==> src/rtl/punc_controller_if.sv <==
// punc_controller_if: bundle between the PUnC control FSM and the PUnC datapath.
//   ir, N, Z, P       : datapath -> controller (instruction register, condition flags)
//   everything else   : controller -> datapath control inputs
// Modports: master = controller side, slave = datapath side.
interface punc_controller_if;
  logic [15:0] ir;
  logic        N, Z, P;
  logic        PC_ld_register, PC_ld_offset, PC_clr, PC_inc, IR_ld;
  logic [2:0]  readCtrAddr;
  logic [15:0] ctrAddr;
  logic        immSelect;
  logic [15:0] immValue;
  logic [2:0]  regFile_r_addr_0, regFile_r_addr_1, regFile_w_addr_0;
  logic        regFile_w_en;
  logic [2:0]  selectALU;
  logic        modCond;
  logic [2:0]  W_dataSelect_RF;
  logic [15:0] LOAD_offset;
  logic        memWriteEn;
  logic [1:0]  W_addrSelect_M;
  logic [15:0] WRITE_offset;
  logic        halted;

  modport master (
    input  ir, N, Z, P,
    output PC_ld_register, PC_ld_offset, PC_clr, PC_inc, IR_ld, readCtrAddr, ctrAddr,
           immSelect, immValue, regFile_r_addr_0, regFile_r_addr_1, regFile_w_addr_0,
           regFile_w_en, selectALU, modCond, W_dataSelect_RF, LOAD_offset, memWriteEn,
           W_addrSelect_M, WRITE_offset, halted
  );

  modport slave (
    output ir, N, Z, P,
    input  PC_ld_register, PC_ld_offset, PC_clr, PC_inc, IR_ld, readCtrAddr, ctrAddr,
           immSelect, immValue, regFile_r_addr_0, regFile_r_addr_1, regFile_w_addr_0,
           regFile_w_en, selectALU, modCond, W_dataSelect_RF, LOAD_offset, memWriteEn,
           W_addrSelect_M, WRITE_offset, halted
  );
endinterface

==> src/rtl/punc_controller.sv <==
// punc_controller: control FSM for the PUnC LC3 processor.
// Fetch / decode / multi-cycle execute for ADD AND NOT BR JMP JSR(R) LD LDI LDR
// LEA ST STI STR and HALT; opcodes 1000 and 1101 execute as NOPs.
// Ports:
//   clk          clock
//   rst          synchronous active-high reset
//   bus          punc_controller_if.master (ir/flags in, all datapath controls out)
//   instr_count  16-bit DECODE-cycle counter, only with PUNC_INSTR_COUNT_EN defined
// Optional feature macro: PUNC_INSTR_COUNT_EN.
module punc_controller #(
  parameter logic [2:0] R7_ADDR = 3'd7
) (
  input  logic clk,
  input  logic rst,
`ifdef PUNC_INSTR_COUNT_EN
  output logic [15:0] instr_count,
`endif
  punc_controller_if.master bus
);
  typedef enum logic [2:0] {
    S_RESET, S_FETCH, S_DECODE, S_EX1, S_EX2, S_EX3, S_SETCC, S_HALT
  } state_t;

  localparam logic [3:0] OP_BR = 4'h0, OP_ADD = 4'h1, OP_LD  = 4'h2, OP_ST   = 4'h3,
                         OP_JSR = 4'h4, OP_AND = 4'h5, OP_LDR = 4'h6, OP_STR = 4'h7,
                         OP_NOT = 4'h9, OP_LDI = 4'hA, OP_STI = 4'hB, OP_JMP = 4'hC,
                         OP_LEA = 4'hE, OP_HALT = 4'hF;

  state_t state, state_nxt;

  logic [3:0]  op;
  logic [2:0]  dr, sr1;
  logic [15:0] imm5, off6, off9, off11;
  logic        br_taken;

  assign op       = bus.ir[15:12];
  assign dr       = bus.ir[11:9];
  assign sr1      = bus.ir[8:6];
  assign imm5     = {{11{bus.ir[4]}},  bus.ir[4:0]};
  assign off6     = {{10{bus.ir[5]}},  bus.ir[5:0]};
  assign off9     = {{7{bus.ir[8]}},   bus.ir[8:0]};
  assign off11    = {{5{bus.ir[10]}},  bus.ir[10:0]};
  assign br_taken = |(bus.ir[11:9] & {bus.N, bus.Z, bus.P});
  assign bus.ctrAddr = 16'h0000;

  always_ff @(posedge clk) begin
    if (rst) state <= S_RESET;
    else     state <= state_nxt;
  end

  always_comb begin
    state_nxt = state;
    case (state)
      S_RESET:  state_nxt = S_FETCH;
      S_FETCH:  state_nxt = S_DECODE;
      S_DECODE: state_nxt = S_EX1;
      S_EX1: begin
        case (op)
          OP_HALT: state_nxt = S_HALT;
          OP_ADD, OP_AND, OP_NOT, OP_JMP, OP_JSR, OP_LD, OP_LDR, OP_LDI,
          OP_ST, OP_STR, OP_STI: state_nxt = S_EX2;
          default: state_nxt = S_FETCH;  // BR, LEA, undefined opcodes
        endcase
      end
      S_EX2: begin
        case (op)
          OP_LD, OP_LDR:  state_nxt = S_SETCC;
          OP_LDI, OP_STI: state_nxt = S_EX3;
          default:        state_nxt = S_FETCH;
        endcase
      end
      S_EX3:   state_nxt = (op == OP_LDI) ? S_SETCC : S_FETCH;
      S_SETCC: state_nxt = S_FETCH;
      S_HALT:  state_nxt = S_HALT;
      default: state_nxt = S_RESET;
    endcase
  end

  always_comb begin
    bus.PC_ld_register   = 1'b0;
    bus.PC_ld_offset     = 1'b0;
    bus.PC_clr           = 1'b0;
    bus.PC_inc           = 1'b0;
    bus.IR_ld            = 1'b0;
    bus.readCtrAddr      = 3'd5;
    bus.immSelect        = 1'b0;
    bus.immValue         = 16'h0000;
    bus.regFile_r_addr_0 = 3'd0;
    bus.regFile_r_addr_1 = 3'd0;
    bus.regFile_w_addr_0 = 3'd0;
    bus.regFile_w_en     = 1'b0;
    bus.selectALU        = 3'd0;
    bus.modCond          = 1'b0;
    bus.W_dataSelect_RF  = 3'd0;
    bus.LOAD_offset      = 16'h0000;
    bus.memWriteEn       = 1'b0;
    bus.W_addrSelect_M   = 2'd3;
    bus.WRITE_offset     = 16'h0000;
    bus.halted           = 1'b0;
    case (state)
      S_RESET:  bus.PC_clr = 1'b1;
      S_FETCH:  bus.readCtrAddr = 3'd0;
      S_DECODE: begin
        bus.IR_ld  = 1'b1;
        bus.PC_inc = 1'b1;
      end
      S_EX1, S_EX2: begin
        case (op)
          OP_ADD, OP_AND, OP_NOT: begin
            // ALU selects held across both cycles; EX2 adds the writeback.
            bus.regFile_r_addr_0 = sr1;
            bus.regFile_r_addr_1 = bus.ir[2:0];
            bus.immSelect        = bus.ir[5];
            bus.immValue         = imm5;
            bus.selectALU        = (op == OP_ADD) ? 3'd0 : (op == OP_AND) ? 3'd1 : 3'd2;
            if (state == S_EX2) begin
              bus.regFile_w_addr_0 = dr;
              bus.regFile_w_en     = 1'b1;
              bus.modCond          = 1'b1;
            end
          end
          OP_BR: if (state == S_EX1 && br_taken) begin
            bus.PC_ld_offset = 1'b1;
            bus.WRITE_offset = off9;
          end
          OP_JMP: begin
            if (state == S_EX1) bus.regFile_r_addr_0 = sr1;
            else                bus.PC_ld_register   = 1'b1;
          end
          OP_JSR: begin
            // Link is written first, so JSRR R7 jumps to the fresh return address.
            if (state == S_EX1) begin
              bus.regFile_w_addr_0 = R7_ADDR;
              bus.W_dataSelect_RF  = 3'd2;
              bus.regFile_w_en     = 1'b1;
            end else if (bus.ir[11]) begin
              bus.PC_ld_offset = 1'b1;
              bus.WRITE_offset = off11;
            end else begin
              bus.regFile_r_addr_0 = sr1;
              bus.PC_ld_register   = 1'b1;
            end
          end
          OP_LEA: if (state == S_EX1) begin
            bus.regFile_w_addr_0 = dr;
            bus.W_dataSelect_RF  = 3'd3;
            bus.LOAD_offset      = off9;
            bus.regFile_w_en     = 1'b1;
          end
          OP_LD, OP_LDR: begin
            if (state == S_EX1) begin
              bus.readCtrAddr = (op == OP_LD) ? 3'd2 : 3'd4;
              bus.LOAD_offset = (op == OP_LD) ? off9 : off6;
              if (op == OP_LDR) bus.regFile_r_addr_0 = sr1;
            end else begin
              bus.W_dataSelect_RF  = 3'd1;
              bus.regFile_w_addr_0 = dr;
              bus.regFile_w_en     = 1'b1;
            end
          end
          OP_LDI, OP_STI: begin
            // Pointer fetch; the second read (LDI) or address latch (STI) follows.
            if (state == S_EX1) begin
              bus.readCtrAddr = 3'd2;
              bus.LOAD_offset = off9;
            end else if (op == OP_LDI) bus.readCtrAddr    = 3'd3;
            else                       bus.W_addrSelect_M = 2'd2;
          end
          OP_ST: begin
            bus.regFile_r_addr_0 = dr;
            bus.selectALU        = 3'd4;
            bus.W_addrSelect_M   = 2'd0;
            bus.WRITE_offset     = off9;
            bus.memWriteEn       = (state == S_EX2);
          end
          OP_STR: begin
            // EX1 latches the base+offset address; EX2 routes the source and writes.
            if (state == S_EX1) begin
              bus.regFile_r_addr_0 = sr1;
              bus.W_addrSelect_M   = 2'd1;
              bus.WRITE_offset     = off6;
            end else begin
              bus.regFile_r_addr_0 = dr;
              bus.selectALU        = 3'd4;
              bus.memWriteEn       = 1'b1;
            end
          end
          default: ;
        endcase
      end
      S_EX3: begin
        if (op == OP_LDI) begin
          bus.W_dataSelect_RF  = 3'd1;
          bus.regFile_w_addr_0 = dr;
          bus.regFile_w_en     = 1'b1;
        end else begin
          bus.regFile_r_addr_0 = dr;
          bus.selectALU        = 3'd4;
          bus.memWriteEn       = 1'b1;
        end
      end
      S_SETCC: begin
        bus.regFile_r_addr_0 = dr;
        bus.selectALU        = 3'd4;
        bus.modCond          = 1'b1;
      end
      S_HALT:  bus.halted = 1'b1;
      default: ;
    endcase
  end

`ifdef PUNC_INSTR_COUNT_EN
  always_ff @(posedge clk) begin
    if (rst)                    instr_count <= 16'h0000;
    else if (state == S_DECODE) instr_count <= instr_count + 16'h0001;
  end
`endif
endmodule
==> src/flat_wrapper.sv <==
// flat-port wrapper written by rule: the top's interface ports become plain ports
module punc_controller_flat 
#(
  parameter logic [2:0] R7_ADDR = 3'd7
)
  (clk, rst, bus_ir, bus_N, bus_Z, bus_P, bus_PC_ld_register, bus_PC_ld_offset, bus_PC_clr, bus_PC_inc, bus_IR_ld, bus_readCtrAddr, bus_ctrAddr, bus_immSelect, bus_immValue, bus_regFile_r_addr_0, bus_regFile_r_addr_1, bus_regFile_w_addr_0, bus_regFile_w_en, bus_selectALU, bus_modCond, bus_W_dataSelect_RF, bus_LOAD_offset, bus_memWriteEn, bus_W_addrSelect_M, bus_WRITE_offset, bus_halted);
  punc_controller_if bus_i ();
  input  logic clk;
  input  logic rst;
  input wire logic [$bits(bus_i.ir)-1:0] bus_ir;
  input wire logic [$bits(bus_i.N)-1:0] bus_N;
  input wire logic [$bits(bus_i.Z)-1:0] bus_Z;
  input wire logic [$bits(bus_i.P)-1:0] bus_P;
  output wire logic [$bits(bus_i.PC_ld_register)-1:0] bus_PC_ld_register;
  output wire logic [$bits(bus_i.PC_ld_offset)-1:0] bus_PC_ld_offset;
  output wire logic [$bits(bus_i.PC_clr)-1:0] bus_PC_clr;
  output wire logic [$bits(bus_i.PC_inc)-1:0] bus_PC_inc;
  output wire logic [$bits(bus_i.IR_ld)-1:0] bus_IR_ld;
  output wire logic [$bits(bus_i.readCtrAddr)-1:0] bus_readCtrAddr;
  output wire logic [$bits(bus_i.ctrAddr)-1:0] bus_ctrAddr;
  output wire logic [$bits(bus_i.immSelect)-1:0] bus_immSelect;
  output wire logic [$bits(bus_i.immValue)-1:0] bus_immValue;
  output wire logic [$bits(bus_i.regFile_r_addr_0)-1:0] bus_regFile_r_addr_0;
  output wire logic [$bits(bus_i.regFile_r_addr_1)-1:0] bus_regFile_r_addr_1;
  output wire logic [$bits(bus_i.regFile_w_addr_0)-1:0] bus_regFile_w_addr_0;
  output wire logic [$bits(bus_i.regFile_w_en)-1:0] bus_regFile_w_en;
  output wire logic [$bits(bus_i.selectALU)-1:0] bus_selectALU;
  output wire logic [$bits(bus_i.modCond)-1:0] bus_modCond;
  output wire logic [$bits(bus_i.W_dataSelect_RF)-1:0] bus_W_dataSelect_RF;
  output wire logic [$bits(bus_i.LOAD_offset)-1:0] bus_LOAD_offset;
  output wire logic [$bits(bus_i.memWriteEn)-1:0] bus_memWriteEn;
  output wire logic [$bits(bus_i.W_addrSelect_M)-1:0] bus_W_addrSelect_M;
  output wire logic [$bits(bus_i.WRITE_offset)-1:0] bus_WRITE_offset;
  output wire logic [$bits(bus_i.halted)-1:0] bus_halted;
  assign bus_i.ir = bus_ir;
  assign bus_i.N = bus_N;
  assign bus_i.Z = bus_Z;
  assign bus_i.P = bus_P;
  assign bus_PC_ld_register = bus_i.PC_ld_register;
  assign bus_PC_ld_offset = bus_i.PC_ld_offset;
  assign bus_PC_clr = bus_i.PC_clr;
  assign bus_PC_inc = bus_i.PC_inc;
  assign bus_IR_ld = bus_i.IR_ld;
  assign bus_readCtrAddr = bus_i.readCtrAddr;
  assign bus_ctrAddr = bus_i.ctrAddr;
  assign bus_immSelect = bus_i.immSelect;
  assign bus_immValue = bus_i.immValue;
  assign bus_regFile_r_addr_0 = bus_i.regFile_r_addr_0;
  assign bus_regFile_r_addr_1 = bus_i.regFile_r_addr_1;
  assign bus_regFile_w_addr_0 = bus_i.regFile_w_addr_0;
  assign bus_regFile_w_en = bus_i.regFile_w_en;
  assign bus_selectALU = bus_i.selectALU;
  assign bus_modCond = bus_i.modCond;
  assign bus_W_dataSelect_RF = bus_i.W_dataSelect_RF;
  assign bus_LOAD_offset = bus_i.LOAD_offset;
  assign bus_memWriteEn = bus_i.memWriteEn;
  assign bus_W_addrSelect_M = bus_i.W_addrSelect_M;
  assign bus_WRITE_offset = bus_i.WRITE_offset;
  assign bus_halted = bus_i.halted;
  punc_controller #(.R7_ADDR(R7_ADDR)) u_core (.clk(clk), .rst(rst), .bus(bus_i));
endmodule
==> config.mk <==
export PLATFORM = ihp-sg13g2
export DESIGN_NAME = punc_controller_flat
export DESIGN_NICKNAME = d
export VERILOG_FILES = /design/src/rtl/punc_controller_if.sv /design/src/rtl/punc_controller.sv /design/src/flat_wrapper.sv
export SDC_FILE = /design/constraint.sdc
export NUM_CORES = 1
export LEC_CHECK = 0
export ABC_AREA = 0
export BUFFER_PORTS_ARGS = -buffer_cell sg13g2_buf_2
export CAP_MARGIN = 30
export CORE_MARGIN = 22
export CORE_UTILIZATION = 44
export DETAILED_ROUTE_END_ITERATION = 7
export GPL_TIMING_DRIVEN = 0
export PLACE_DENSITY = 0.81
export SKIP_CTS_REPAIR_TIMING = 1
export SLEW_MARGIN = 20
export SYNTH_ARGS = -nofsm -noshare
export SYNTH_HDL_FRONTEND = slang
export SYNTH_SLANG_ARGS = --single-unit
==> constraint.sdc <==
create_clock -name clk -period 1.2 [get_ports clk]
set_input_delay 0.06 -clock clk [delete_from_list [all_inputs] [get_ports clk]]
set_output_delay 0.06 -clock clk [all_outputs]
set_load 0.005 [all_outputs]
* Word-level counts from Yosys, hierarchy flattened *
Memory sizes are Yosys's and may differ from the RTL's.
Cells that the tools add are included.

storage, ports and cells
  flip-flop bits (word level) = 3
  memory bits (read-only) = 48
  input port bits = 21
  memories = 1

memory list
  name             depth  bits a word  read ports  clocked after memory_dff  write ports  line                   source
  (no name shown)  16     3            1           0                         0            punc_controller.sv:58  case (op)

cells by class
  eq/ne operators = 19
  multiplexer cells = 82
  bitwise gates (word level) = 1
  reductions and logical operators = 11

operator list
  operator                                              count
  two-way mux 16 bit                                    11
  two-way mux 3 bit                                     22
  one-hot mux 16 bit (4 select lines)                   1
  one-hot mux 3 bit (3 select lines)                    4
  one-hot mux 16 bit (2 select lines)                   1
  one-hot mux 3 bit (2 select lines)                    5
  two-way mux 1 bit                                     21
  one-hot mux 3 bit (7 select lines)                    1
  equality test 4 bit (second input constant)           5
  one-hot mux 3 bit (6 select lines)                    1
  equality test 4 x 3 -> 1 bit (second input constant)  4
  equality test 3 bit (second input constant)           4
  two-way mux 2 bit                                     6
  one-hot mux 1 bit (2 select lines)                    6
  one-hot mux 3 bit (4 select lines)                    1
  OR reduction 2 bit                                    5
  OR reduction 3 bit                                    3
  equality test 4 x 2 -> 1 bit (second input constant)  2
  equality test 3 x 2 -> 1 bit (second input constant)  2
  one-hot mux 2 bit (3 select lines)                    1
  equality test 4 x 1 -> 1 bit (second input constant)  1
  zero test 4 bit                                       1
  bitwise AND 3 bit                                     1
  equality test 3 x 1 -> 1 bit (second input constant)  1
  other kinds (3)                                       3

* Depth between registers and ports, before layout *
Gate-level depths: netlist of run 1.

  word-level depth = 6
  mapped depth = 8

* Least setup slack after synthesis of run 1 *
OpenSTA, ideal clock, no wires.

  path type = reg-to-output
  start point = register u_core.state[2]
  end point = output bus_WRITE_offset[11]
  data arrival time = 0.966 ns
  path slack = 0.174 ns
  cell stages (with the launch flop) = 8
  path buffers = 2
  path through = dfrbpq_1 > buf_1 > nand2b_1 > nor4_1 > nor2_1 > a221oi_1 > a21o_1 > buf_1

between the ends
  cells in the longest elaborated chain, start to end = 5
  elaborated cells on any way between the ends = 9
  those cells by class = eq/ne: 2; mux: 5; reduce/logical: 2

RTL lines
  item                                 line                    source
  from (decl)                          punc_controller.sv:29   state_t state, state_nxt;
  from (signal assigned)               punc_controller.sv:48   else state <= state_nxt;
  equality test 3 x 2 -> 1 bit         -
  logical AND 1 bit                    punc_controller.sv:122  OP_BR: if (state == S_EX1 && br_taken) begin
  two-way mux 16 bit                   punc_controller.sv:122
  one-hot mux 16 bit (4 select lines)  punc_controller.sv:108  case (op)
  two-way mux 16 bit (*)               punc_controller.sv:100  case (state)
  to (decl)                            flat_wrapper.sv:33      output wire logic [$bits(bus_i.WRITE_offset)-1:0] bus_WRITE_offset;

Mark *: on every way between the ends. The rest lies on a longest branch, timed or not.

* Final worst setup path of run 1 *
  start point = register u_core.state[1]
  end point = output bus_immValue[11]

between the ends
  cells in the longest elaborated chain, start to end = 3
  elaborated cells on any way between the ends = 4
  those cells by class = eq/ne: 2; mux: 1; reduce/logical: 1

RTL lines
  item                                                                 line                    source
  equality test 3 x 2 -> 1 bit or equality test 3 bit (tied branches)  punc_controller.sv:100
  OR reduction 2 bit (*)                                               punc_controller.sv:100
  two-way mux 16 bit (*)                                               punc_controller.sv:100
  to (decl)                                                            flat_wrapper.sv:22      output wire logic [$bits(bus_i.immValue)-1:0] bus_immValue;

Marks and branches as above.

==> impl_summary.txt, run 1 <==
----------------------------------------------------
[Cells and area]
  Max FFs per register ... 3
  Count of filler cells inserted in the layout ... roughly 260
  Area taken by multi-input logic gates ... about 0.0017 mm2
  Diode insertion count for antenna repair ... 0
  Largest reg by FF count ... u_core.state
  Share of the core filled with cells in the final layout ... ~77%
  Area taken by flip-flops and latches ... roughly 150 um2
  Fraction of final layout cells sized beyond drive strength 1 ... between 30% and 40%
  Biggest registers after layout ... u_core.state x3
  Final non-filler cell total ... ~400
  Final Net Count ... 424
  Area added between synthesis and finish ... 70.89%
  Final design instance area without fill ... roughly 0.004 mm2

[Timing]
  # setup viols final ... 50
  Final period utilization ... 116.0%
  Relative slew slack ... around 85%
  Transition time at the pin with the least slew margin ... between 300 and 400 ps
  Count of pins over their slew limit ... 0
  Max Freq ... between 0.7 and 0.8 GHz
  Number of max-fanout violations in the final report ... 0
  Final Hold Vio Count ... 0
  Setup_tns ... -5705 ps
  RSZ-0062 raised after global routing ... yes
  Final setup slack of the worst path ... -192.6 ps
  Final Skew ... about 5.7 ps
  Final Critical Period ... ~1400 ps

[Setup path]
  Slowest stage cell, crit path ... dfrbpq_2
  Arrival @ worst endpoint ... 1330 ps
  Register-to-register path setup slack ... 170 ps
  Crit Path Max Fanout ... 8
  Worst Setup End Kind ... output pin
  Highest cell delay on the worst timing path ... 190 ps
  CP required ... approximately 1100 ps
  Type of the worst setup path ... flip-flop to output pin
  Chain of cells forming the critical path ... buf_8 -> nand2b_2 -> nor2_2 -> o21ai_1 -> nor2_2 -> and2_2 -> buf_8 -> buf_1 -> buf_2
  Kind of start point of the critical path ... flip-flop

[Run status]
  Status ... complete, but fails checks
  Failing checks ... negative setup slack

[Routing]
  Wire length on Metal2 ... around 4500 um
  DR pass1 iterations ... 4
  Count of routing violations after the opening detailed-route iteration ... between 200 and 250
  Final wirelength ... 9522 um
  Total vias in the final route ... 2173
  Final routed DRC violation total ... 0
  Count of nets left with antenna violations after detail routing ... 0
  Routed length on Metal3 ... between 4000 and 5000 um
  Sum of Metal4 wire segment lengths after detailed routing ... approximately 590 um
  Vias per std cell ... 5.405
  Mean routed wirelength per cell ... about 24 um

[Pwr]
  P_int ... between 400 and 500 uW
  Power Total ... 657.5 uW
  Total power divided by cell area ... 165.0 mW/mm2
  Sequential fraction of design power ... ~23%
  Sw frac ... a little over a third
  Leakage power figure ... 0.1108 uW
  Switching pwr ... approximately 230 uW
  Fraction of power consumed by the clock network ... a little over a fifth
  Worst ir drop on vdd ... 0.003184 V
  Combinational cell fraction of total power ... a little under three fifths

[Synth]
  Yosys cell types ... 33
  Post-synth top cells ... buf_1 (49), nand2_1 (25), o21ai_1 (22), nor2_1 (20), and2_1 (15)
  Sequential element share of the synthesized area ... under 10%
  Number of synthesized register bits ... 3
  Yosys warning total ... 1
  Most area-hungry cell type in the Yosys netlist ... buf_1
  Top-area cell type share of the netlist area ... 15.25%
  Netlist Area Pre-Place ... roughly 0.0023 mm2
  Largest cells by area after synthesis ... buf_1 (15%), o21ai_1 (8.6%), nand2_1 (7.8%), dfrbpq_1 (6.3%), nor2_1 (6.2%)
  Mapped Avg Cell Area ... roughly 9.6 um2
  Mapped Cells ... between 200 and 250
  Most common cell in the netlist ... buf_1
  Most common flop cell mapped by yosys ... dfrbpq_1

[Clock network]
  Clock transition at the registers of the reported paths ... ~30 ps
  Clock tree from TritonCTS ... built
  Root buf cell ... buf_4
  Later-pin clock latency in the skew report ... 160 ps
  # clock sinks ... 3
  Num CTS Buffers ... 3
  Maximum root-to-sink buffer count ... 2
  H-tree level count ... 1

[Place]
  Total placed instance area ... between 0.003 and 0.004 mm2
  # port buffers ... between 90 and 100
  Number of instances in the placed design ... ~370
  Placed wire-length estimate ... roughly 7500 um
  Global placement routability congestion ... 0.6139

[Floorplanning]
  Well-Tap Cells ... 0
  Die W ... roughly 120 um
  Vertical extent of the die ... approximately 120 um
  Floorplan Core Area ... ~0.0052 mm2
  Number of top-level pins ... about 120
  Initial standard-cell utilization of the core ... ~45%
  Die outline area ... ~0.014 mm2
  Standard-cell rows ... 19

[Global route]
  Largest net degree at the start of global routing ... 9
  Initial antenna violation count ... 0
  Combined global-route utilization of all metal layers ... under 10%
  GRT Residual Overflow ... 0
  Vias in the first global route ... approximately 1.9k
  Wire length of the first global-routing pass ... approximately 13000 um

[Job]
  Reported max-cap violation count ... 0

[Min path]
  Worst hold-check path type ... input port to flip-flop

----------------------------------------------------
==> power by group through the flow <==
stage          logic, uW  registers (uW)  clock network [uW]
2_1_floorplan        175             151                   0
3_3_place_gp         272             153                   0
3_5_place_dp         289             149                   0
4_1_cts              290             148                 136
5_1_grt              396             153                 149
6_report             367             153                 138
==> per-layer routing <==
metal,track usage (%),up-vias,part of all wire (%)
Metal4,0.06957,4,6.2
Metal1,-,1077,-
Metal3,14.24,120,46
Metal5,0,-,0.38
Metal2,20.14,972,48
==> layout by cell type (no fill, tap or decap), drive strengths merged, types with 11 or more instances in the layout <==
cell type  count
buf          196
and2          15
nand2         27
a21oi         13
tielo         17
nand2b        11
nor2b         13
nor2          23
o21ai         22
==> worst paths after layout <==
check,from,cells past startpoint,endpoint
max,u_core.state[1]$_SDFF_PP0_,9,bus_immValue[11]
min,rst,2,u_core.state[1]$_SDFF_PP0_
max reg2reg,u_core.state[1]$_SDFF_PP0_,8,u_core.state[1]$_SDFF_PP0_
min reg2reg,u_core.state[2]$_SDFF_PP0_,3,u_core.state[1]$_SDFF_PP0_
==> cells by family (layout without fill, tap and decap cells) <==
kind of cell / Yosys count / after routing / share of synthesized area [%]
other: 2 / 20 / 0.6226
muxes: 1 / 1 / 0.7782
buffers and inverters: 63 / 205 / 23.11
DFF: 3 / 3 / 6.304
and+or+nand+nor: 121 / 121 / 45.92
xor gates and xnor gates: 1 / 1 / 0.6226
AOI/OAI and AO/OA: 51 / 51 / 22.64
==> per-stage QoR <==
step                hold slack [ps]  setup WS [ps]
global route                  34.81         -248.8
global placement              191.8         -118.2
finish                        32.32         -192.6
CTS                           30.47         -455.1
floorplan                     112.7          174.1
detailed placement            198.1         -282.3
==> worst max-delay path, delay by kind of cell (launching register included) <==
| kind | cells | cell delay, ps |
|---|---|---|
| AO/OA/AOI/OAI | 1 | 150 |
| buffers and inverters | 4 | 340 |
| flip-flops | 1 | 190 |
| AND/OR/NAND/NOR | 4 | 510 |
==> layout make-up <==
cell class,count,share of cell area [%]
inverters,8,1.093
clock buffers,3,1.093
repair buffers,139,35.15
plain buffers,54,11.93
flip-flops and latches,3,3.825
multi-input cells,174,43.12
clock inverters,1,0.1366
tie cells,20,3.643
Power figures use the tool's default switching activity.
==> inputs of run 2 (changes only) <==
--- a/config.mk
+++ b/config.mk
@@ -7,7 +7,6 @@
 export LEC_CHECK = 0
 export ABC_AREA = 0
 export BUFFER_PORTS_ARGS = -buffer_cell sg13g2_buf_2
-export CAP_MARGIN = 30
 export CORE_MARGIN = 22
 export CORE_UTILIZATION = 44
 export DETAILED_ROUTE_END_ITERATION = 7
==> constraint.sdc (replaced) <==
create_clock -name clk -period 1.49 [get_ports clk]
set_input_delay 0.0745 -clock clk [delete_from_list [all_inputs] [get_ports clk]]
set_output_delay 0.0745 -clock clk [all_outputs]
set_load 0.005 [all_outputs]
==> run 2 against run 1 <==
Utilization decreased by 6.7 points. Cell area decreased by 8.8%. The flow now finishes without violations. Clock skew about the same. Flip-flop and latch count unchanged.
==> impl_summary.txt, run 2 (same netlist as run 1, synthesis figures left out) <==
----------------------------------------------------
[Timing]
  Relative slew slack ... ~87%
  Final setup slack of the worst path ... approximately 45 ps
  Final Skew ... around 5.5 ps
  Final Critical Period ... 1445 ps
  Final Hold Vio Count ... 0
  Number of max-fanout violations in the final report ... 0
  Count of pins over their slew limit ... 0
  Transition time at the pin with the least slew margin ... 333.8 ps
  Max Freq ... ~0.69 GHz
  Final period utilization ... 96.96%
  # setup viols final ... 0

[Place]
  Placed wire-length estimate ... roughly 7500 um
  Number of instances in the placed design ... 369
  # port buffers ... 96
  Global placement routability congestion ... slightly above 0.6
  Post-Place Worst Slack ... -6.754 ps

[Setup path]
  Chain of cells forming the critical path ... buf_8 -> nand2b_1 -> nor2_2 -> o21ai_1 -> nor2_2 -> and2_1 -> buf_2 -> buf_1 -> buf_2
  Kind of start point of the critical path ... flip-flop
  Highest cell delay on the worst timing path ... approximately 200 ps
  CP required ... 1420 ps
  Arrival @ worst endpoint ... 1370 ps
  Crit Path Max Fanout ... 8
  Depth of the most critical reg-to-reg path ... 8
  Type of the worst setup path ... flip-flop to output pin
  Slowest stage cell, crit path ... dfrbpq_1
  Worst Setup End Kind ... output pin

[Global route]
  Initial antenna violation count ... 0
  GRT Residual Overflow ... 0
  Largest net degree at the start of global routing ... 9
  Wire length of the first global-routing pass ... 12940 um
  Vias in the first global route ... roughly 1.9k
  Combined global-route utilization of all metal layers ... between 8 and 9%

[Min path]
  Worst hold-check path type ... input port to flip-flop
  Cells on Worst Hold Path ... 2

[Routing]
  Final routed DRC violation total ... 0
  Final wirelength ... slightly below 9000 um
  Sum of Metal4 wire segment lengths after detailed routing ... between 400 and 500 um
  DR pass1 iterations ... 4
  Total vias in the final route ... ~2.1k
  Routed length on Metal3 ... 4161 um
  Count of routing violations after the opening detailed-route iteration ... approximately 190
  Uppermost routed layer ... Metal4
  Vias per std cell ... between 5 and 6
  Count of nets left with antenna violations after detail routing ... 0
  Mean routed wirelength per cell ... approximately 23 um
  Wire length on Metal2 ... about 4300 um

[Clock network]
  Clock transition at the registers of the reported paths ... 30 ps
  H-tree level count ... 1
  # clock sinks ... 3
  Clock tree from TritonCTS ... built
  Maximum root-to-sink buffer count ... 2
  Later-pin clock latency in the skew report ... ~160 ps
  Root buf cell ... buf_4
  Num CTS Buffers ... 3

[Cells and area]
  Diode insertion count for antenna repair ... 0
  Highest-count cells in the layout ignoring fill and taps ... buf_2 (99), buf_1 (69), nand2_1 (25), o21ai_1 (22), nor2_1 (19)
  Fraction of final layout cells sized beyond drive strength 1 ... a little under a third
  Share of the core filled with cells in the final layout ... a little over two thirds
  Commonest non-fill, non-tap cell in the layout ... buf_2
  Area taken by multi-input logic gates ... about 0.0016 mm2
  Area taken by flip-flops and latches ... around 150 um2
  Largest reg by FF count ... u_core.state
  Final Net Count ... 407
  Final non-filler cell total ... 385
  Count of filler cells inserted in the layout ... 311
  Biggest registers after layout ... u_core.state x3
  Area added between synthesis and finish ... 55.88%
  Max FFs per register ... 3

[Floorplanning]
  Die W ... between 100 and 150 um
  Well-Tap Cells ... 0
  Vertical extent of the die ... approximately 120 um
  Standard-cell rows ... 19
  Die outline area ... between 0.01 and 0.015 mm2
  Number of top-level pins ... roughly 120
  Floorplan Core Area ... between 0.005 and 0.006 mm2
  Initial standard-cell utilization of the core ... 44.79%

[Pwr]
  Leakage power figure ... approximately 0.12 uW
  Worst ir drop on vdd ... roughly 0.0026 V
  Total power divided by cell area ... between 100 and 150 mW/mm2

[Run status]
  Status ... finished clean

[Job]
  Reported max-cap violation count ... 0

----------------------------------------------------
==> run 2: cell type report <==
type                       instances  area share [%]
buffer                            55           13.63
clock buffer                       3           1.198
sequential                         3           4.094
inverter                           8           1.198
timing repair buffer             121           30.40
clock inverter                     1          0.1498
tie                               20           3.994
multi-input combinational        174           45.33
==> run 2: per-stage QoR <==
step / hold WS [ps] / total power, uW / area (um2) / setup TNS, ps
2_1_floorplan: 127.2 / 262.9 / 2462 / 0
3_3_place_gp: 206.3 / 342.7 / 3333 / 0
3_5_place_dp: 212.6 / 352.9 / 3427 / -10.86
4_1_cts: 44.97 / 462.9 / 3476 / -3817
5_1_grt: 53.58 / 523.0 / 3634 / -297.9
6_report: 51.14 / 488.7 / 3634 / 0
==> run 2: path summary, 6_finish.rpt <==
path | end | slack [ps] | startpoint
worst max-delay path | bus_immValue[11] | 50 | u_core.state[1]$_SDFF_PP0_
worst max register to register | u_core.state[1]$_SDFF_PP0_ | 370 | u_core.state[0]$_SDFF_PP0_
worst min-delay path | u_core.state[1]$_SDFF_PP0_ | 50 | rst
worst min register to register | u_core.state[2]$_SDFF_PP0_ | 450 | u_core.state[1]$_SDFF_PP0_
==> run 2: per-layer routing <==
layer	track usage, %	up-vias
Metal3	14.24	96
Metal1	-	1043
Metal5	0	-
Metal4	0.06957	0
Metal2	20.14	940
==> run 2: power breakdown <==
group          internal [uW]  total [uW]  switching (uW)
Sequential               117         121            3.55
Clock                   75.1         108            33.0
Combinational            124         260             136
==> run 2: worst max-delay path, delay by kind of cell (launching register included) <==
family,cells,cell delay [ps]
buffers and inverters,4,380
flip-flops,1,200
AND/OR/NAND/NOR,4,480
AO/OA/AOI/OAI,1,150
==> inputs of run 3 (changes only) <==
--- a/config.mk
+++ b/config.mk
@@ -11,7 +11,7 @@
 export CORE_UTILIZATION = 44
 export DETAILED_ROUTE_END_ITERATION = 7
 export GPL_TIMING_DRIVEN = 0
-export PLACE_DENSITY = 0.81
+export PLACE_DENSITY = 0.83
 export SKIP_CTS_REPAIR_TIMING = 1
 export SLEW_MARGIN = 20
 export SYNTH_ARGS = -nofsm -noshare
==> run 3 against run 2 <==
Critical path depth grew 1. Power shrank 1.6%. Clock skew shrank 4.9 ps. Die area is the same. Non-clock buffer count grew 1. Critical path type unchanged. Critical endpoint is now bus_WRITE_offset[13]. Largest power group unchanged.
==> impl_summary.txt, run 3 (same netlist as run 1, synthesis figures left out) <==
----------------------------------------------------
[Floorplanning]
  Standard-cell rows ... 19
  Die W ... around 120 um
  Number of top-level pins ... roughly 120
  Well-Tap Cells ... 0
  Die outline area ... about 0.014 mm2
  Floorplan Core Area ... around 0.0052 mm2
  Initial standard-cell utilization of the core ... 44.79%
  Vertical extent of the die ... roughly 120 um

[Pwr]
  Total power divided by cell area ... around 130 mW/mm2
  Fraction of power consumed by the clock network ... 21.0%
  P_int ... 315.6 uW
  Leakage power figure ... approximately 0.12 uW
  Combinational cell fraction of total power ... 53.9%
  Sw frac ... between 30% and 40%
  Worst ir drop on vdd ... between 0.002 and 0.003 V
  Sequential fraction of design power ... around a quarter
  Power Total ... between 400 and 500 uW
  Switching pwr ... 164.9 uW

[Global route]
  Wire length of the first global-routing pass ... between 10000 and 15000 um
  GRT Residual Overflow ... 0
  Vias in the first global route ... between 1.5k and 2k
  Combined global-route utilization of all metal layers ... roughly 8.2%
  Initial antenna violation count ... 0
  Largest net degree at the start of global routing ... 9

[Timing]
  Relative slew slack ... 86.52%
  Transition time at the pin with the least slew margin ... around 340 ps
  Final Skew ... 0.5574 ps
  Count of pins over their slew limit ... 0
  Final Critical Period ... between 1000 and 1500 ps
  Hold Slack ... slightly below 50 ps
  Max Freq ... around 0.7 GHz
  Final Hold Vio Count ... 0
  Number of max-fanout violations in the final report ... 0
  Final period utilization ... between 90% and 100%
  Final setup slack of the worst path ... ~32 ps
  # setup viols final ... 0

[Job]
  Reported max-cap violation count ... 0

[Cells and area]
  Diode insertion count for antenna repair ... 0
  Area added between synthesis and finish ... 56.89%
  Max FFs per register ... 3
  Count of filler cells inserted in the layout ... roughly 300
  Largest reg by FF count ... u_core.state
  Commonest non-fill, non-tap cell in the layout ... buf_2
  Biggest registers after layout ... u_core.state x3
  Share of the core filled with cells in the final layout ... 70.27%
  Fraction of final layout cells sized beyond drive strength 1 ... about a third
  Final Net Count ... a little over 400
  Highest-count cells in the layout ignoring fill and taps ... buf_2 (100), buf_1 (68), nand2_1 (25), o21ai_1 (22), nor2_1 (19)

[Routing]
  Vias per std cell ... roughly 5.2
  DR pass1 iterations ... 4
  Wire length on Metal2 ... ~4300 um
  Final routed DRC violation total ... 0
  Count of nets left with antenna violations after detail routing ... 0
  Uppermost routed layer ... Metal4
  Routed length on Metal3 ... approximately 4100 um
  Total vias in the final route ... approximately 2k
  Count of routing violations after the opening detailed-route iteration ... roughly 130
  Mean routed wirelength per cell ... 22.76 um
  Sum of Metal4 wire segment lengths after detailed routing ... approximately 400 um
  Final wirelength ... slightly below 9000 um

[Setup path]
  Worst Setup End Kind ... output pin
  CP required ... 1420 ps
  Type of the worst setup path ... flip-flop to output pin
  Kind of start point of the critical path ... flip-flop
  Crit Path Max Fanout ... 8
  Arrival @ worst endpoint ... around 1400 ps

[Place]
  # port buffers ... 96
  Post-Place Worst Slack ... -18.59 ps
  Placed wire-length estimate ... between 7000 and 8000 um
  Global placement routability congestion ... about 0.62

[Clock network]
  Num CTS Buffers ... 3
  Clock tree from TritonCTS ... built
  H-tree level count ... 1
  Later-pin clock latency in the skew report ... ~150 ps
  Root buf cell ... buf_4
  Maximum root-to-sink buffer count ... 2
  # clock sinks ... 3
  Clock transition at the registers of the reported paths ... approximately 30 ps

[Run status]
  Status ... finished clean

[Min path]
  Worst hold-check path type ... input port to flip-flop

----------------------------------------------------
## run 3: cell count changes in the layout (fill, tap and decap cells not counted)
cell and delta:
a21oi_2 +1, buf_4 +1, and2_1 -1, buf_2 +1, a21oi_1 -1, buf_1 -1, and2_2 +1
## run 3: worst paths after layout
path | startpoint | endpoint | slack, ps | cells after the start
setup reg to reg | u_core.state[0]$_SDFF_PP0_ | u_core.state[1]$_SDFF_PP0_ | 350 | 8
hold / removal | rst | u_core.state[2]$_SDFF_PP0_ | 50 | 2
hold reg to reg | u_core.state[1]$_SDFF_PP0_ | u_core.state[2]$_SDFF_PP0_ | 430 | 3
setup / recovery | u_core.state[0]$_SDFF_PP0_ | bus_WRITE_offset[13] | 30 | 10
## run 3: final cells by class
class	instances	area [um2]	area share, %
buffer	55	495.3	13.54
clock buffer	3	43.55	1.190
clock inverter	1	5.443	0.1488
inverter	8	43.55	1.190
multi-input combinational	174	1655	45.24
sequential	3	148.8	4.067
tie	20	145.2	3.968
timing repair buffer	122	1121	30.65
## run 3: power by group through the flow
| stage | Combinational, uW | Sequential (uW) | Clock, uW |
|---|---|---|---|
| after global routing | 282 | 121 | 115 |
| final | 259 | 121 | 101 |
| after CTS | 234 | 119 | 104 |
| after global placement | 219 | 123 | 0 |
| after floorplan | 141 | 122 | 0 |
| after detailed placement | 232 | 120 | 0 |
## run 3: critical path, stage by stage, from the launching register on
cell and delay (ps):
dfrbpq_2 190, buf_8 70, buf_8 70, nand3b_1 110, buf_4 120, buf_8 80, buf_4 90, a221oi_1 200
a21o_2 150, buf_1 70, buf_2 70
## run 3: per-layer routing
metal   vias to the layer above  GRT usage (%)
Metal1                     1042              -
Metal4                        0              0
Metal2                      871          19.79
Metal5                        -              0
Metal3                       99          13.80
## run 3: per-stage QoR
step           instances  setup TNS (ps)  cell area [um2]
6_report             386               0             3658
5_1_grt              386          -275.9             3658
4_1_cts              373           -4170             3476
3_5_place_dp         369          -103.2             3427
3_3_place_gp         356               0             3333
2_1_floorplan        260               0             2462
